### src/rtl/silife_pkg.sv
// silife_pkg: shared types and constants for the silife Wishbone initiator.
//   wbi_state_t  - initiator FSM states
//   wb_cmd_t     - command word {we, addr, data}, 65 bits
//   GRID_BASE / REG_* - silife grid window base and register byte offsets
package silife_pkg;

    typedef enum logic [1:0] {
        IDLE,
        BUS,
        GAP
    } wbi_state_t;

    localparam logic [31:0] GRID_BASE              = 32'h0000_1000;
    localparam logic [31:0] REG_CTRL               = 32'h0000_0000;
    localparam logic [31:0] REG_CONFIG             = 32'h0000_0004;
    localparam logic [31:0] REG_MAX7219_CTRL       = 32'h0000_0010;
    localparam logic [31:0] REG_MAX7219_CONFIG     = 32'h0000_0014;
    localparam logic [31:0] REG_MAX7219_BRIGHTNESS = 32'h0000_0018;
    localparam logic [31:0] REG_DBG_LOCAL_ADDRESS  = 32'h0000_0020;

    localparam int CMD_W = 65;

    typedef struct packed {
        logic        we;
        logic [31:0] addr;
        logic [31:0] data;
    } wb_cmd_t;

    // Byte address of grid row 'row' in a window starting at 'base'.
    function automatic logic [31:0] grid_row_addr(input logic [31:0] base, input int unsigned row);
        return base + 32'(row * 4);
    endfunction

endpackage

### src/rtl/silife_cmd_fifo.sv
// silife_cmd_fifo: synchronous FIFO holding pending initiator commands.
//   clk, reset   - clock, synchronous active-high reset (empties the FIFO)
//   i_push       - write i_data (ignored when full)
//   i_pop        - drop the head entry (ignored when empty)
//   o_head       - current head entry, valid while !o_empty
//   o_full, o_empty - occupancy flags from registered pointers
module silife_cmd_fifo #(
    parameter int WIDTH = 65,
    parameter int DEPTH = 4
) (
    input  logic             clk,
    input  logic             reset,
    input  logic             i_push,
    input  logic [WIDTH-1:0] i_data,
    input  logic             i_pop,
    output logic [WIDTH-1:0] o_head,
    output logic             o_full,
    output logic             o_empty
);

    localparam int AW = $clog2(DEPTH);

    // Pointers carry one extra wrap bit so full and empty are distinguishable.
    logic [AW:0]      wr_ptr_q, wr_ptr_d;
    logic [AW:0]      rd_ptr_q, rd_ptr_d;
    logic [WIDTH-1:0] mem [DEPTH];
    logic             do_push, do_pop;

    assign o_empty = (wr_ptr_q == rd_ptr_q);
    assign o_full  = (wr_ptr_q[AW] != rd_ptr_q[AW]) && (wr_ptr_q[AW-1:0] == rd_ptr_q[AW-1:0]);
    assign do_push = i_push && !o_full;
    assign do_pop  = i_pop && !o_empty;
    assign o_head  = mem[rd_ptr_q[AW-1:0]];

    always_comb begin
        wr_ptr_d = wr_ptr_q + {{AW{1'b0}}, do_push};
        rd_ptr_d = rd_ptr_q + {{AW{1'b0}}, do_pop};
    end

    always_ff @(posedge clk) begin
        if (reset) begin
            wr_ptr_q <= '0;
            rd_ptr_q <= '0;
        end else begin
            wr_ptr_q <= wr_ptr_d;
            rd_ptr_q <= rd_ptr_d;
        end
    end

    // Storage needs no reset: entries are only read between push and pop.
    always_ff @(posedge clk) begin
        if (do_push) mem[wr_ptr_q[AW-1:0]] <= i_data;
    end

endmodule

### src/rtl/silife_wb_initiator.sv
// silife_wb_initiator: Wishbone classic initiator for the silife slave.
// Commands {we, addr, data} arrive on a valid/ready port into a FIFO; each one
// runs a single-beat bus cycle and yields exactly one in-order response.
//   clk, reset        - clock, synchronous active-high reset
//   i_cmd_*/o_cmd_ready - command push port (ready = FIFO not full)
//   o_rsp_*/i_rsp_ready - response slot, held until accepted; err = timeout
//   o_wb_*/i_wb_*     - Wishbone classic initiator port (stb == cyc)
//   o_busy            - commands pending, bus cycle in progress or response held
module silife_wb_initiator
    import silife_pkg::*;
#(
    parameter int          FIFO_DEPTH = 4,
    parameter int          TIMEOUT    = 255,
    parameter logic [31:0] GRID_BASE  = silife_pkg::GRID_BASE
) (
    input  logic        clk,
    input  logic        reset,
    input  logic        i_cmd_valid,
    output logic        o_cmd_ready,
    input  logic        i_cmd_we,
    input  logic [31:0] i_cmd_addr,
    input  logic [31:0] i_cmd_data,
    output logic        o_rsp_valid,
    input  logic        i_rsp_ready,
    output logic [31:0] o_rsp_data,
    output logic        o_rsp_err,
    output logic        o_wb_cyc,
    output logic        o_wb_stb,
    output logic        o_wb_we,
    output logic [31:0] o_wb_addr,
    output logic [31:0] o_wb_data,
    input  logic        i_wb_ack,
    input  logic [31:0] i_wb_data,
    output logic        o_busy
);

    localparam int                CNT_W    = $clog2(TIMEOUT + 1);
    localparam logic [CNT_W-1:0] CNT_LAST = CNT_W'(TIMEOUT - 1);
    localparam logic [CNT_W-1:0] CNT_SAT  = CNT_W'(TIMEOUT);

    wb_cmd_t    push_cmd, head_cmd;
    logic       fifo_full, fifo_empty, push, pop;

    wbi_state_t       state_q, state_d;
    logic             cyc_q, cyc_d;
    logic             we_q, we_d;
    logic [31:0]      addr_q, addr_d;
    logic [31:0]      wdata_q, wdata_d;
    logic [CNT_W-1:0] cnt_q, cnt_d;
    logic             rsp_valid_q, rsp_valid_d;
    logic [31:0]      rsp_data_q, rsp_data_d;
    logic             rsp_err_q, rsp_err_d;

    assign push_cmd    = '{we: i_cmd_we, addr: i_cmd_addr, data: i_cmd_data};
    assign o_cmd_ready = !fifo_full;
    assign push        = i_cmd_valid && !fifo_full;

    silife_cmd_fifo #(
        .WIDTH (CMD_W),
        .DEPTH (FIFO_DEPTH)
    ) u_fifo (
        .clk     (clk),
        .reset   (reset),
        .i_push  (push),
        .i_data  (push_cmd),
        .i_pop   (pop),
        .o_head  (head_cmd),
        .o_full  (fifo_full),
        .o_empty (fifo_empty)
    );

    always_comb begin
        state_d     = state_q;
        cyc_d       = cyc_q;
        we_d        = we_q;
        addr_d      = addr_q;
        wdata_d     = wdata_q;
        cnt_d       = cnt_q;
        rsp_valid_d = rsp_valid_q && !i_rsp_ready;
        rsp_data_d  = rsp_data_q;
        rsp_err_d   = rsp_err_q;
        pop         = 1'b0;

        case (state_q)
            IDLE: begin
                // Only start when the response slot is free by the time this
                // command could possibly finish.
                if (!fifo_empty && (!rsp_valid_q || i_rsp_ready)) begin
                    pop     = 1'b1;
                    we_d    = head_cmd.we;
                    addr_d  = head_cmd.addr;
                    wdata_d = head_cmd.data;
                    cyc_d   = 1'b1;
                    cnt_d   = '0;
                    state_d = BUS;
                end
            end
            BUS: begin
                if (i_wb_ack) begin
                    cyc_d       = 1'b0;
                    rsp_valid_d = 1'b1;
                    rsp_err_d   = 1'b0;
                    rsp_data_d  = we_q ? 32'h0 : i_wb_data;
                    state_d     = GAP;
                end else if (cnt_q == CNT_LAST) begin
                    cyc_d       = 1'b0;
                    rsp_valid_d = 1'b1;
                    rsp_err_d   = 1'b1;
                    rsp_data_d  = 32'h0;
                    state_d     = GAP;
                end else if (cnt_q != CNT_SAT) begin
                    cnt_d = cnt_q + 1'b1;
                end
            end
            // The slave's registered ack lands here once more; skip it.
            GAP:     state_d = IDLE;
            default: state_d = IDLE;
        endcase
    end

    always_ff @(posedge clk) begin
        if (reset) begin
            state_q     <= IDLE;
            cyc_q       <= 1'b0;
            we_q        <= 1'b0;
            addr_q      <= 32'h0;
            wdata_q     <= 32'h0;
            cnt_q       <= '0;
            rsp_valid_q <= 1'b0;
            rsp_data_q  <= 32'h0;
            rsp_err_q   <= 1'b0;
        end else begin
            state_q     <= state_d;
            cyc_q       <= cyc_d;
            we_q        <= we_d;
            addr_q      <= addr_d;
            wdata_q     <= wdata_d;
            cnt_q       <= cnt_d;
            rsp_valid_q <= rsp_valid_d;
            rsp_data_q  <= rsp_data_d;
            rsp_err_q   <= rsp_err_d;
        end
    end

    assign o_wb_cyc    = cyc_q;
    assign o_wb_stb    = cyc_q;
    assign o_wb_we     = we_q;
    assign o_wb_addr   = addr_q;
    assign o_wb_data   = wdata_q;
    assign o_rsp_valid = rsp_valid_q;
    assign o_rsp_data  = rsp_data_q;
    assign o_rsp_err   = rsp_err_q;
    assign o_busy      = !fifo_empty || (state_q != IDLE) || rsp_valid_q;

endmodule

### config.mk
export PLATFORM = ihp-sg13g2
export DESIGN_NAME = silife_wb_initiator
export DESIGN_NICKNAME = d
export VERILOG_FILES = /design/src/rtl/silife_pkg.sv /design/src/rtl/silife_cmd_fifo.sv /design/src/rtl/silife_wb_initiator.sv
export SDC_FILE = /design/constraint.sdc
export NUM_CORES = 1
export LEC_CHECK = 0
export BUFFER_PORTS_ARGS = -buffer_cell sg13g2_buf_2
export CAP_MARGIN = 10
export CORE_UTILIZATION = 53
export DETAILED_ROUTE_END_ITERATION = 10
export GPL_ROUTABILITY_DRIVEN = 1
export PLACE_DENSITY_LB_ADDON = 0.12
export SLEW_MARGIN = 5
export SYNTH_ARGS = -nofsm -noshare
export SYNTH_HDL_FRONTEND = slang
export SYNTH_SLANG_ARGS = --single-unit
### constraint.sdc
create_clock -name clk -period 1.7 [get_ports clk]
set_input_delay 0.34 -clock clk [delete_from_list [all_inputs] [get_ports clk]]
set_output_delay 0.34 -clock clk [all_outputs]
set_load 0.01 [all_outputs]
# After elaboration in Yosys (flattened, before gate mapping)
# Memory sizes are Yosys's and may differ from the RTL's. A register that Yosys moved wholly into a read port is not among the register bits.
# Cells that the tools add are included.
[word_totals]
regBits = 51
ram_bits = 260
in_bits = 102
out_inout_bits = 103
memories = 1
[classes]
addsub = 3
eq_ne = 11
mux = 25
reduce_logical = 22
[mem_list]
columns = ["memory", "depth", "word_bits", "rd", "rd_clocked_by_memory_dff", "wr", "line_no", "rtl"]
rows = [
  ["u_fifo.mem", 4, 65, 1, 1, 1, "silife_cmd_fifo.sv:26", "logic [WIDTH-1:0] mem [DEPTH];"],
]
[ops]
columns = ["operator", "n"]
rows = [
  ["$mux 32", 3],
  ["$mux 8", 4],
  ["$pmux 8 s2", 1],
  ["$mux 1", 12],
  ["$add 8x1->8 const B", 1],
  ["$eq 8x8->1 const B", 1],
  ["$ne 2x2->1 const B", 4],
  ["$ne 8x8->1 const B", 1],
  ["$add 3x1->3", 2],
  ["$logic_and 1x1->1", 6],
  ["$mux 2", 3],
  ["$reduce_and 2->1", 3],
  ["$reduce_bool 2->1", 3],
  ["$reduce_and 5->1", 1],
  ["$logic_not 1->1", 4],
  ["$pmux 2 s2", 1],
  ["$eq 3x3->1", 1],
  ["$logic_or 1x1->1", 3],
  ["$ne 3x3->1 const B", 1],
  ["$reduce_and 3->1", 1],
  ["$eq 2x1->1 const B", 1],
  ["$eq 2x2->1", 1],
  ["$logic_not 2->1", 1],
  ["$pmux 1 s2", 1],
  ["$ne 1x1->1", 1],
]

# Longest topological paths before layout
# Gate-level depths: netlist of the first run.
[logic_depth]
ltp_word = 7
mapped_depth = 8
depth_no_buf = 5

# Cells and area by module
# A second synthesis of the first run with hierarchy kept.
[hier_totals]
hier_cells = 1205
area_unflattened_um2 = 30970.6
[by_module_without_submodules]
columns = ["mod", "n_inst", "cells_per_inst", "area_each_um2", "seq_area_each_um2"]
rows = [
  ["silife_cmd_fifo", 1, 678, 21400.8, 13031.0],
  ["silife_wb_initiator", 1, 527, 9569.8, 5388.8],
]

# Worst setup path after synthesis of the first run
# Ideal clock, no wire load.
[synth_path]
path_type = "register to output"
start = "register u_fifo.rd_ptr_q[1]"
end = "output port o_busy"
t_arrival_ns = 0.955
required_ns = 1.360
slack_ns = 0.405
stages_incl_launch_ff = 8
cell_sequence = "dfrbpq_1 -> buf_4 -> xor2_1 -> nor3_1 -> buf_2 -> buf_2 -> buf_2 -> nand3b_1"
[synth_between]
elab_chain_cells = 4
[synth_rtl]
columns = ["item", "line_no", "rtl"]
rows = [
  ["start: declaration", "silife_cmd_fifo.sv:25", "logic [AW:0] rd_ptr_q, rd_ptr_d;"],
  ["start signal: assignment", "silife_cmd_fifo.sv:46", "rd_ptr_q <= rd_ptr_d;"],
  ["$eq 3x3->1", "silife_cmd_fifo.sv:29", "assign o_empty = (wr_ptr_q == rd_ptr_q);"],
  ["$logic_not 1->1", "silife_wb_initiator.sv:153", "assign o_busy = !fifo_empty || (state_q != IDLE) || rsp_valid_q;"],
  ["$logic_or 1x1->1 (2 in series)", "silife_wb_initiator.sv:153", ""],
  ["end: declaration", "silife_wb_initiator.sv:34", "output logic o_busy"],
]
# No other way between the ends.

# Worst setup path after layout of the first run
[layout_path]
start = "register u_fifo.wr_ptr_q[1]"
end = "memory u_fifo.mem[0][3]"
[layout_between]
elab_chain_cells = 7
[layout_rtl]
columns = ["item", "line_no", "rtl"]
rows = [
  ["start: declaration", "silife_cmd_fifo.sv:24", "logic [AW:0] wr_ptr_q, wr_ptr_d;"],
  ["start signal: assignment", "silife_cmd_fifo.sv:45", "wr_ptr_q <= wr_ptr_d;"],
  ["$eq 2x2->1", "silife_cmd_fifo.sv:30", "assign o_full = (wr_ptr_q[AW] != rd_ptr_q[AW]) && (wr_ptr_q[AW-1:0] == rd_ptr_q[AW-1:0]);"],
  ["$logic_and 1x1->1", "silife_cmd_fifo.sv:30", ""],
  ["$logic_not 1->1", "silife_cmd_fifo.sv:31, silife_wb_initiator.sv:56", ""],
  ["$logic_and 1x1->1", "silife_wb_initiator.sv:56", "assign push = i_cmd_valid && !fifo_full;"],
  ["$logic_and 1x1->1", "silife_cmd_fifo.sv:31", "assign do_push = i_push && !o_full;"],
  ["$mux 1", "silife_cmd_fifo.sv:52", "if (do_push) mem[wr_ptr_q[AW-1:0]] <= i_data;"],
  ["$mux 1 (not written as such)", "silife_cmd_fifo.sv:52", ""],
  ["end: declaration", "silife_cmd_fifo.sv:26", ""],
]
# Parallel ways exist; a longest one is shown, timed or not.

==> results by group, run 1 <==
Outcome
  – Run status: completed

Timing
  – Max Clock Freq: 0.637 GHz
  – Final Setup Violations: 0
  – Period utilization: slightly above 90%
  – Max Clock Skew: 0.0132 ns
  – Worst-Margin Slew: 0.509 ns
  – Setup TNS: 0 ns
  – RSZ-0062 raised after global routing: false
  – Slew Viols, Final: 0
  – Final Hold Fails: 0
  – Max-fanout violation count: 0
  – Tmin final: 1.57 ns
  – Relative max-transition margin: 79.7%

Synth
  – Post-synthesis mux area share: 25.4%
  – Largest cells by area after synthesis: dfrbpq_1 60%, mux2_1 17%, mux4_1 8.0%, a21oi_1 2.2%, o21ai_1 2.2%
  – Xor and xnor area share after synthesis: less than 1%
  – Mapped Cells: about 1,200
  – Seq/Total Area, Yosys: approximately three fifths
  – Post-synthesis compound-gate area fraction: 4.59%
  – Post-synthesis simple-gate area fraction: about 5.9%
  – Mapped Area: a little over 30,000 um^2
  – Main combinational cell family by area after synthesis: multiplexers
  – Post-synth top flop: dfrbpq_1
  – Seq cells post-synth: 376
  – Post-synth cell types: 32
  – Post-synth top area share: 59.8%
  – Avg Inst Size Synth: around 26 um^2
  – Area leader, netlist: dfrbpq_1
  – Yosys warnings: 1

Hold path
  – Hold Path End: o_wb_addr[6]
  – Hold Crit Start: reset
  – Hold path cells: 2
  – Worst hold path type: in2reg

Power
  – Psw: 0.00667 W
  – Clock share of power: 22.9%
  – Sw frac: 22.0%
  – Total power: roughly 0.03 W
  – P_leak: roughly 1500 nW
  – Power Density: between 800 and 900 nW/um^2
  – Pint: ~0.024 W
  – Max VDD drop: between 6 and 7 mV
  – Flop pwr share: 53.8%
  – Combinational share of power: between 20% and 30%

Cells and area
  – Most frequent cells in the layout: 376 x tiehi, 375 x dfrbpq_1, 294 x mux2_1
  – Nets: 1,988
  – Layout area overhead: 23.2%
  – Fill cell count: 2,561
  – Share of cells above drive strength 1: 16.9%
  – Antenna diode count: 0
  – Fin area: 37,900 um^2
  – Non-filler cells in the finished layout: 1,885
  – Most common cell after layout, fill and taps aside: tiehi

Critical path
  – Reg-to-reg setup timing slack: 0.13 ns
  – Cell repeated most along the worst path: buf_1
  – Critical path type: reg2reg
  – Worst Reg2Reg Path Length in Cells: 7
  – CP cell instances: xor2_1, nor3_2, buf_1, nor4_2, buf_2, buf_1, mux2_1
  – CP Capture Type: register
  – Arr. time, crit path: 1.77 ns
  – Critical path's largest stage delay: between 0.2 and 0.3 ns
  – Req. time, crit path: 1.91 ns
  – CP bufs+invs: 3
  – Critical R2R Capture: u_fifo.mem[0][3]
  – CP Launch Type: register
  – Worst r2r src: u_fifo.wr_ptr_q[1]
  – Crit path max-delay family: buffers and inverters
  – Worst-path maximum fanout: 8
  – Crit-path slowest cell: dfrbpq_1

Drt
  – Drt pass-1 iters: 4
  – DRC Markers: 0
  – Via/cell ratio: 5.67
  – Vias: 10,700
  – WL/cell: 29.2 um
  – Final ANT Viol Nets: 0
  – DRT iter0 DRCs: 382
  – Post-Route WL: around 55 mm

Clocking
  – Max clock buf depth: 3
  – Clock Root Buffer: buf_8
  – Clock Sinks: 376
  – Skew-Pair Late Insertion Delay: 0.33 ns
  – H-tree depth: 3
  – CTS tree: done
  – Clock-pin slew on the worst setup and hold paths: approximately 0.03 ns
  – CTS Buf Count: 56

Die
  – Area of the die: 76,200 um^2
  – Starting Density: roughly 54%
  – Die Y: ~280 um
  – Tap Cells: 0
  – # rows: between 60 and 70
  – # IOs: 205
  – Core ar.: between 50,000 and 60,000 um^2
  – Die Width: approximately 280 um

Placed design
  – Gpl congestion: between 0.5 and 0.6
  – PortBufs: 204
  – DP HPWL: 42.2 mm
  – Placed inst area: 35,500 um^2
  – Dpl cells: 1,825

Global routing
  – Antenna violations before repair: 0
  – First-pass GRT wire length: 84.5 mm
  – Vias in the first global route: roughly 12,000
  – Gr ovfl total: 0
  – Global Route Usage Sum: 9.35%
  – Largest net degree at the start of global routing: 9

Job
  – Max-cap violation count: 0
[worst max path at each step]
stage	from	endpoint	slack, ns	cells past startpoint
floorplan	u_fifo.rd_ptr_q[1]	o_busy	0.41	7
global placement	i_rsp_ready	cnt_q[5]	0.08	5
detailed placement	i_rsp_ready	cnt_q[5]	0.10	5
CTS	u_fifo.rd_ptr_q[1]	o_cmd_ready	0.03	4
global route	u_fifo.wr_ptr_q[1]	o_busy	0.0006	5
finish	u_fifo.wr_ptr_q[1]	u_fifo.mem[0][3]	0.13	7
[worst reg2reg max path, stage delays in order, from the launching register on]
cell and delay [ns]:
dfrbpq_1 0.26, xor2_1 0.20, nor3_2 0.11, buf_1 0.11, nor4_2 0.12, buf_2 0.20
buf_1 0.25, mux2_1 0.21
[cells by family after synthesis]
| group | after synthesis |
|---|---|
| and+or+nand+nor | 189 |
| muxes | 359 |
| xor gates and xnor gates | 6 |
| other | 1 |
| buffers and inverters | 110 |
| DFF | 376 |
| AOI/OAI and AO/OA | 154 |
[area by class of cell]
class                   instances  area (um^2)  share of cell area [%]
clock buffers                  57         2390                    6.30
tie cells                     376         2730                    7.19
inverters                       8         43.5                   0.115
flip-flops and latches        376        18400                    48.6
repair buffers                360         3230                    8.52
multi-input cells             708        11100                    29.3
[metrics by stage]
stage                     hold WS (ns)  setup WS [ns]  utilization [%]
after floorplan                  0.280          0.405                -
after global placement           0.293         0.0806             62.0
final                            0.226          0.131             66.2
after global routing             0.191       0.000553             66.2
after CTS                        0.194         0.0342             66.2
after detailed placement         0.298          0.103             62.0
[power groups by stage]
stage / clock (W) / sequential (W) / combinational [W]
after global routing: 0.00733 / 0.0166 / 0.00773
after floorplan: 0 / 0.0162 / 0.00491
after detailed placement: 0 / 0.0165 / 0.00711
after CTS: 0.00702 / 0.0164 / 0.00716
after global placement: 0 / 0.0164 / 0.00702
final: 0.00695 / 0.0163 / 0.00708
[timing repair]
action | CTS | global route
resized for setup | 0 | 2
setup buffers | 0 | 3
hold buffers | 0 | 0
setup endpoints to repair | 0 | 2
[state kept, by name, indices dropped and copies added, names as in the netlist]
signal and cells:
u_fifo.wr_ptr_q 3, o_wb_addr 32, o_wb_we 1, u_fifo.mem 260
o_rsp_valid 1, o_rsp_data 32, u_fifo.rd_ptr_q 3, cnt_q 8
o_rsp_err 1, o_wb_data 32, state_q 2, o_wb_cyc 1
[cell usage after synthesis, drive strengths merged (7+ instances only)]
master and number:
dfrbpq 376, nand4 7, nor2 8, and2 34, mux4 65, nor3 8
a21oi 76, mux2 294, buf 102, inv 8, o21ai 74, nor2b 38
nand3 72
[layer usage]
| layer | track usage (%) | wire length, um | vias to the layer above |
|---|---|---|---|
| Metal5 | 0 | 74 | - |
| Metal2 | 22.7 | 29400 | 4857 |
| Metal1 | - | - | 5741 |
| Metal4 | 0 | 670 | 4 |
| Metal3 | 15.4 | 24900 | 81 |
No activity file was read; power rests on OpenSTA's default activity.
==> inputs of run 2 (changes only) <==
Settings changed: CORE_ASPECT_RATIO set to 0.6.
==> run 2 against run 1 <==
First-iteration DRC count shrank 4.7%. Combinational power barely moved. Utilization down 0.081 points. Register-to-register slack better by 0.04 ns. Total power rose by 1.6%. Worst hold slack improved by 0.043 ns. Via count down 0.32%.
==> results by group, run 2 (synthesis gave the netlist of run 1 again) <==
Clocking
  – CTS tree: done
  – CTS Buf Count: 56
  – Skew-Pair Late Insertion Delay: 0.27 ns
  – Clock-pin slew on the worst setup and hold paths: 0.02 ns
  – Max clock buf depth: 3
  – Cts hold-fix bufs: 0
  – Clock Root Buffer: buf_16
  – H-tree depth: 3
  – Post-CTS Setup Bufs: 0
  – Clock Sinks: about 380

Timing
  – Final Setup Violations: 0
  – Tmin final: 1.55 ns
  – Max-fanout violation count: 0
  – Setup TNS: 0 ns
  – RSZ-0062 raised after global routing: false
  – Period utilization: 91.0%
  – Final Hold Fails: 0
  – Max Clock Skew: 0.00445 ns
  – Hold WS: approximately 0.27 ns
  – Worst-Margin Slew: 0.427 ns
  – Relative max-transition margin: between 80 and 90%
  – Slew Viols, Final: 0
  – Max Clock Freq: 0.646 GHz
  – Final WS setup: around 0.15 ns

Critical path
  – CP Launch Type: register
  – CP Capture Type: output port
  – Arr. time, crit path: between 1 and 1.5 ns
  – Worst-path maximum fanout: 8
  – Critical path type: reg2out
  – Req. time, crit path: 1.36 ns

Cells and area
  – Most common cell after layout, fill and taps aside: tiehi
  – Antenna diode count: 0
  – Most frequent cells in the layout: 376 x tiehi, 374 x dfrbpq_1, 294 x mux2_1
  – Fill cell count: 2,619
  – Nets: about 2,000
  – Final core area utilization: 66.2%
  – Share of cells above drive strength 1: 16.4%
  – Layout area overhead: 23.6%
  – Max reg flops: 260

Drt
  – Vias: between 10,000 and 15,000
  – DRT iter0 DRCs: between 300 and 400
  – DRC Markers: 0
  – Post-Route WL: 56.4 mm
  – Drt pass-1 iters: 4
  – WL/cell: 29.9 um
  – Final ANT Viol Nets: 0
  – Via/cell ratio: between 5 and 6

Die
  – Die Width: approximately 350 um
  – Die Y: 222 um
  – # rows: 49
  – # IOs: 205
  – Core ar.: 57,500 um^2
  – Starting Density: 53.5%
  – Area of the die: 76,700 um^2
  – Tap Cells: 0

Placed design
  – DP HPWL: 43.8 mm
  – Gpl congestion: 0.524
  – Setup WS pre-CTS: 0.163 ns
  – PortBufs: between 200 and 250

Global routing
  – Global Route Usage Sum: 9.51%
  – First-pass GRT wire length: 85.8 mm
  – Largest net degree at the start of global routing: 9
  – Vias in the first global route: 12,000
  – Antenna violations before repair: 0
  – Gr ovfl total: 0

Outcome
  – Run status: completed

Hold path
  – Worst hold path type: in2reg

Power
  – Power Density: 810 nW/um^2
  – Max VDD drop: 9.55 mV
  – P_leak: 1480 nW

Job
  – Max-cap violation count: 0
==> run 2: through the flow <==
| stage | cell area [um^2] | std cells | power, W |
|---|---|---|---|
| after floorplan | 33500 | 1570 | 0.0211 |
| after global placement | 35500 | 1832 | 0.0234 |
| after detailed placement | 35500 | 1832 | 0.0235 |
| after CTS | 38100 | 1889 | 0.0310 |
| after global routing | 38100 | 1889 | 0.0321 |
| final | 38100 | 1889 | 0.0308 |
==> run 2: per-layer routing <==
metal,up-vias,GRT usage (%),routed length (um)
Metal4,0,0,327
Metal5,-,0,0
Metal1,5750,-,-
Metal2,4836,21.4,28500
Metal3,63,17.1,27500
==> run 2: where the power goes <==
group / switching, W / internal, W
Combinational: 0.00330 / 0.00376
Sequential: 0.000960 / 0.0154
Clock: 0.00255 / 0.00487
==> run 2: area by class of cell <==
class / count / area, um^2 / share of cell area (%)
sequential: 376 / 18400 / 48.4
tie: 376 / 2730 / 7.17
timing repair buffer: 364 / 3160 / 8.29
inverter: 8 / 43.5 / 0.114
clock buffer: 57 / 2590 / 6.79
multi-input combinational: 708 / 11100 / 29.2
==> run 2: critical path, stage by stage (launching register included) <==
cell	delay [ns]
dfrbpq_2	0.22
xor2_1	0.14
nor3_2	0.16
buf_4	0.18
nand3b_1	0.12
buf_2	0.11
==> run 2: path summary, 6_finish.rpt <==
check | startpoint | to | slack [ns] | depth (start not counted)
worst max-delay path | u_fifo.wr_ptr_q[1] | o_busy | 0.15 | 5
worst min-delay path | reset | o_rsp_err | 0.27 | 2
worst max register to register | u_fifo.rd_ptr_q[0] | o_wb_data[16] | 0.17 | 5
worst min register to register | o_wb_addr[23] | o_wb_addr[23] | 0.30 | 2
==> run 2: timing repair <==
item | CTS | global route
pin swaps | 0 | 1
resized for setup | 1 | 2
setup endpoints to repair | 1 | 2
==> inputs of run 3 (changes only) <==
Settings changed: ABC_AREA set to 1.
==> run 3 against run 2 <==
Sequential power is essentially flat. Worst setup slack improved by 0.0017 ns. Utilization down 0.19 points. Largest cell class unchanged. Clock power is essentially flat. Highest routed layer unchanged.
==> results by group, run 3 <==
Drt
  – WL/cell: between 20 and 25 um
  – Post-Route WL: 58.5 mm
  – DRC Markers: 0
  – Drt pass-1 iters: 4
  – Metal2 Routed Length: 30.6 mm
  – Routed wl Metal3: 27.3 mm
  – Vias: 13,500
  – Final ANT Viol Nets: 0
  – Via/cell ratio: 5.38
  – Metal4 WL: around 590 um
  – DRT iter0 DRCs: 443

Global routing
  – Gr ovfl total: 0
  – Antenna violations before repair: 0
  – Global Route Usage Sum: 9.54%
  – First-pass GRT wire length: a little over 90 mm
  – Largest net degree at the start of global routing: 9
  – Vias in the first global route: roughly 14,000

Synth
  – Mapped Cells: 1,795
  – Seq/Total Area, Yosys: 57.9%
  – Post-synth top flop: dfrbpq_1
  – Mapped Area: 31,800 um^2
  – Post-synth top cells: 376 x dfrbpq_1, 340 x o21ai_1, 308 x nand2_1, 157 x a21oi_1, 148 x inv_1
  – Seq cells post-synth: approximately 380
  – Largest cells by area after synthesis: dfrbpq_1 58%, o21ai_1 9.7%, nand2_1 7.0%, a21oi_1 4.5%, mux2_1 3.7%
  – Count leader, synth: dfrbpq_1
  – Post-synth top area share: 57.9%
  – Avg Inst Size Synth: 17.7 um^2
  – Post-synth cell types: 26
  – Area leader, netlist: dfrbpq_1
  – Yosys warnings: 1

Placed design
  – PortBufs: 204
  – DP HPWL: 45.6 mm
  – Placed inst area: 36,000 um^2
  – Gpl congestion: 0.486

Clocking
  – Clock-pin slew on the worst setup and hold paths: 0.03 ns
  – H-tree depth: 3
  – Resized cells post-CTS: 0
  – Cts hold-fix bufs: 0
  – Clock Sinks: 376
  – Post-CTS Setup Bufs: 0
  – Max clock buf depth: 3
  – CTS tree: done
  – Clock Root Buffer: buf_16
  – Skew-Pair Late Insertion Delay: between 0.2 and 0.3 ns
  – CTS Buf Count: 56

Timing
  – Max-fanout violation count: 0
  – Slew Viols, Final: 0
  – Setup TNS: 0 ns
  – RSZ-0062 raised after global routing: false
  – Final Hold Fails: 0
  – Max Clock Skew: 0.00501 ns
  – Max Clock Freq: roughly 0.65 GHz
  – Tmin final: 1.55 ns
  – Relative max-transition margin: around 89%
  – Worst-Margin Slew: 0.265 ns
  – Period utilization: 90.9%
  – Final Setup Violations: 0

Power
  – Power Density: roughly 800 nW/um^2
  – Max VDD drop: 18.2 mV
  – P_leak: 1480 nW
  – Total power: 0.0310 W

Critical path
  – Worst-path maximum fanout: 8
  – CP Launch Type: register
  – Req. time, crit path: roughly 1.8 ns
  – Critical path type: reg2reg
  – Setup crit start: u_fifo.wr_ptr_q[2]
  – CP Capture Type: register
  – Worst r2r src: u_fifo.wr_ptr_q[2]
  – Arr. time, crit path: 1.68 ns

Cells and area
  – Area of the multi-input gates: between 10,000 and 15,000 um^2
  – Most frequent cells in the layout: 376 x dfrbpq_1, 376 x tiehi, 340 x o21ai_1
  – FF+latch area: 18,400 um^2
  – Nets: 2,617
  – Layout area overhead: 21.2%
  – Fill cell count: 2,918
  – Max reg flops: 260
  – Fin area: roughly 39,000 um^2
  – Final core area utilization: 66.0%
  – Share of cells above drive strength 1: 12.3%
  – Antenna diode count: 0

Die
  – Die Width: 351 um
  – Tap Cells: 0
  – Core ar.: 58,500 um^2
  – Die Y: 225 um
  – # IOs: 205
  – Starting Density: 54.4%
  – Area of the die: ~79,000 um^2
  – # rows: 49

Job
  – Max-cap violation count: 0

Hold path
  – Worst hold path type: in2reg
  – Hold Crit Start: reset

Outcome
  – Run status: completed
-- run 3: where the power goes --
group          total [W]  switching [W]  internal (W)
combinational    0.00695        0.00388       0.00306
sequential        0.0166       0.000939        0.0157
clock            0.00746        0.00259       0.00488
total             0.0310        0.00741        0.0236
-- run 3: cell type report --
| class | instances | area share (%) |
|---|---|---|
| flip-flops and latches | 376 | 47.7 |
| multi-input cells | 1132 | 26.9 |
| repair buffers | 424 | 9.47 |
| tie cells | 376 | 7.07 |
| clock buffers | 57 | 6.70 |
| inverters | 149 | 2.12 |
-- run 3: through the flow --
| stage | setup slack [ns] | std cells | hold WS (ns) |
|---|---|---|---|
| 2_1_floorplan | 0.594 | 2170 | 0.262 |
| 3_3_place_gp | 0.216 | 2454 | 0.274 |
| 3_5_place_dp | 0.156 | 2457 | 0.279 |
| 4_1_cts | 0.176 | 2514 | 0.184 |
| 5_1_grt | 0.000767 | 2514 | 0.191 |
| 6_report | 0.154 | 2514 | 0.229 |
-- run 3: worst paths after layout --
kind / end / slack [ns] / cells after the start
setup / recovery: u_fifo.mem[1][54] / 0.15 / 8
hold / removal: o_wb_cyc / 0.23 / 2
setup reg to reg: u_fifo.mem[1][54] / 0.15 / 8
hold reg to reg: u_fifo.mem[0][53] / 0.29 / 2
-- run 3: cells by family (layout without fill, tap and decap cells) --
family	Yosys count	count (layout)	share of synthesized area [%]
AOI/OAI and AO/OA	563	563	16.4
buffers and inverters	286	630	9.47
DFF	376	376	57.9
and+or+nand+nor	501	501	12.4
other	1	376	0.0228
muxes	65	65	3.71
xor gates and xnor gates	3	3	0.137
-- run 3: worst max-delay path: stages, from the launching register on --
cell      delay, ns
dfrbpq_1       0.21
xnor2_1        0.11
inv_1          0.06
nor2b_2        0.10
nor3_2         0.17
nand2_2        0.29
buf_1          0.18
buf_1          0.16
o21ai_1        0.13
-- run 3: routing by layer --
metal | share of wire (%) | track usage, % | vias to the layer above
Metal5 | 0 | 0 | -
Metal4 | 1.0 | 0 | 0
Metal3 | 47 | 16.9 | 131
Metal2 | 52 | 21.6 | 6080
Metal1 | - | - | 7307
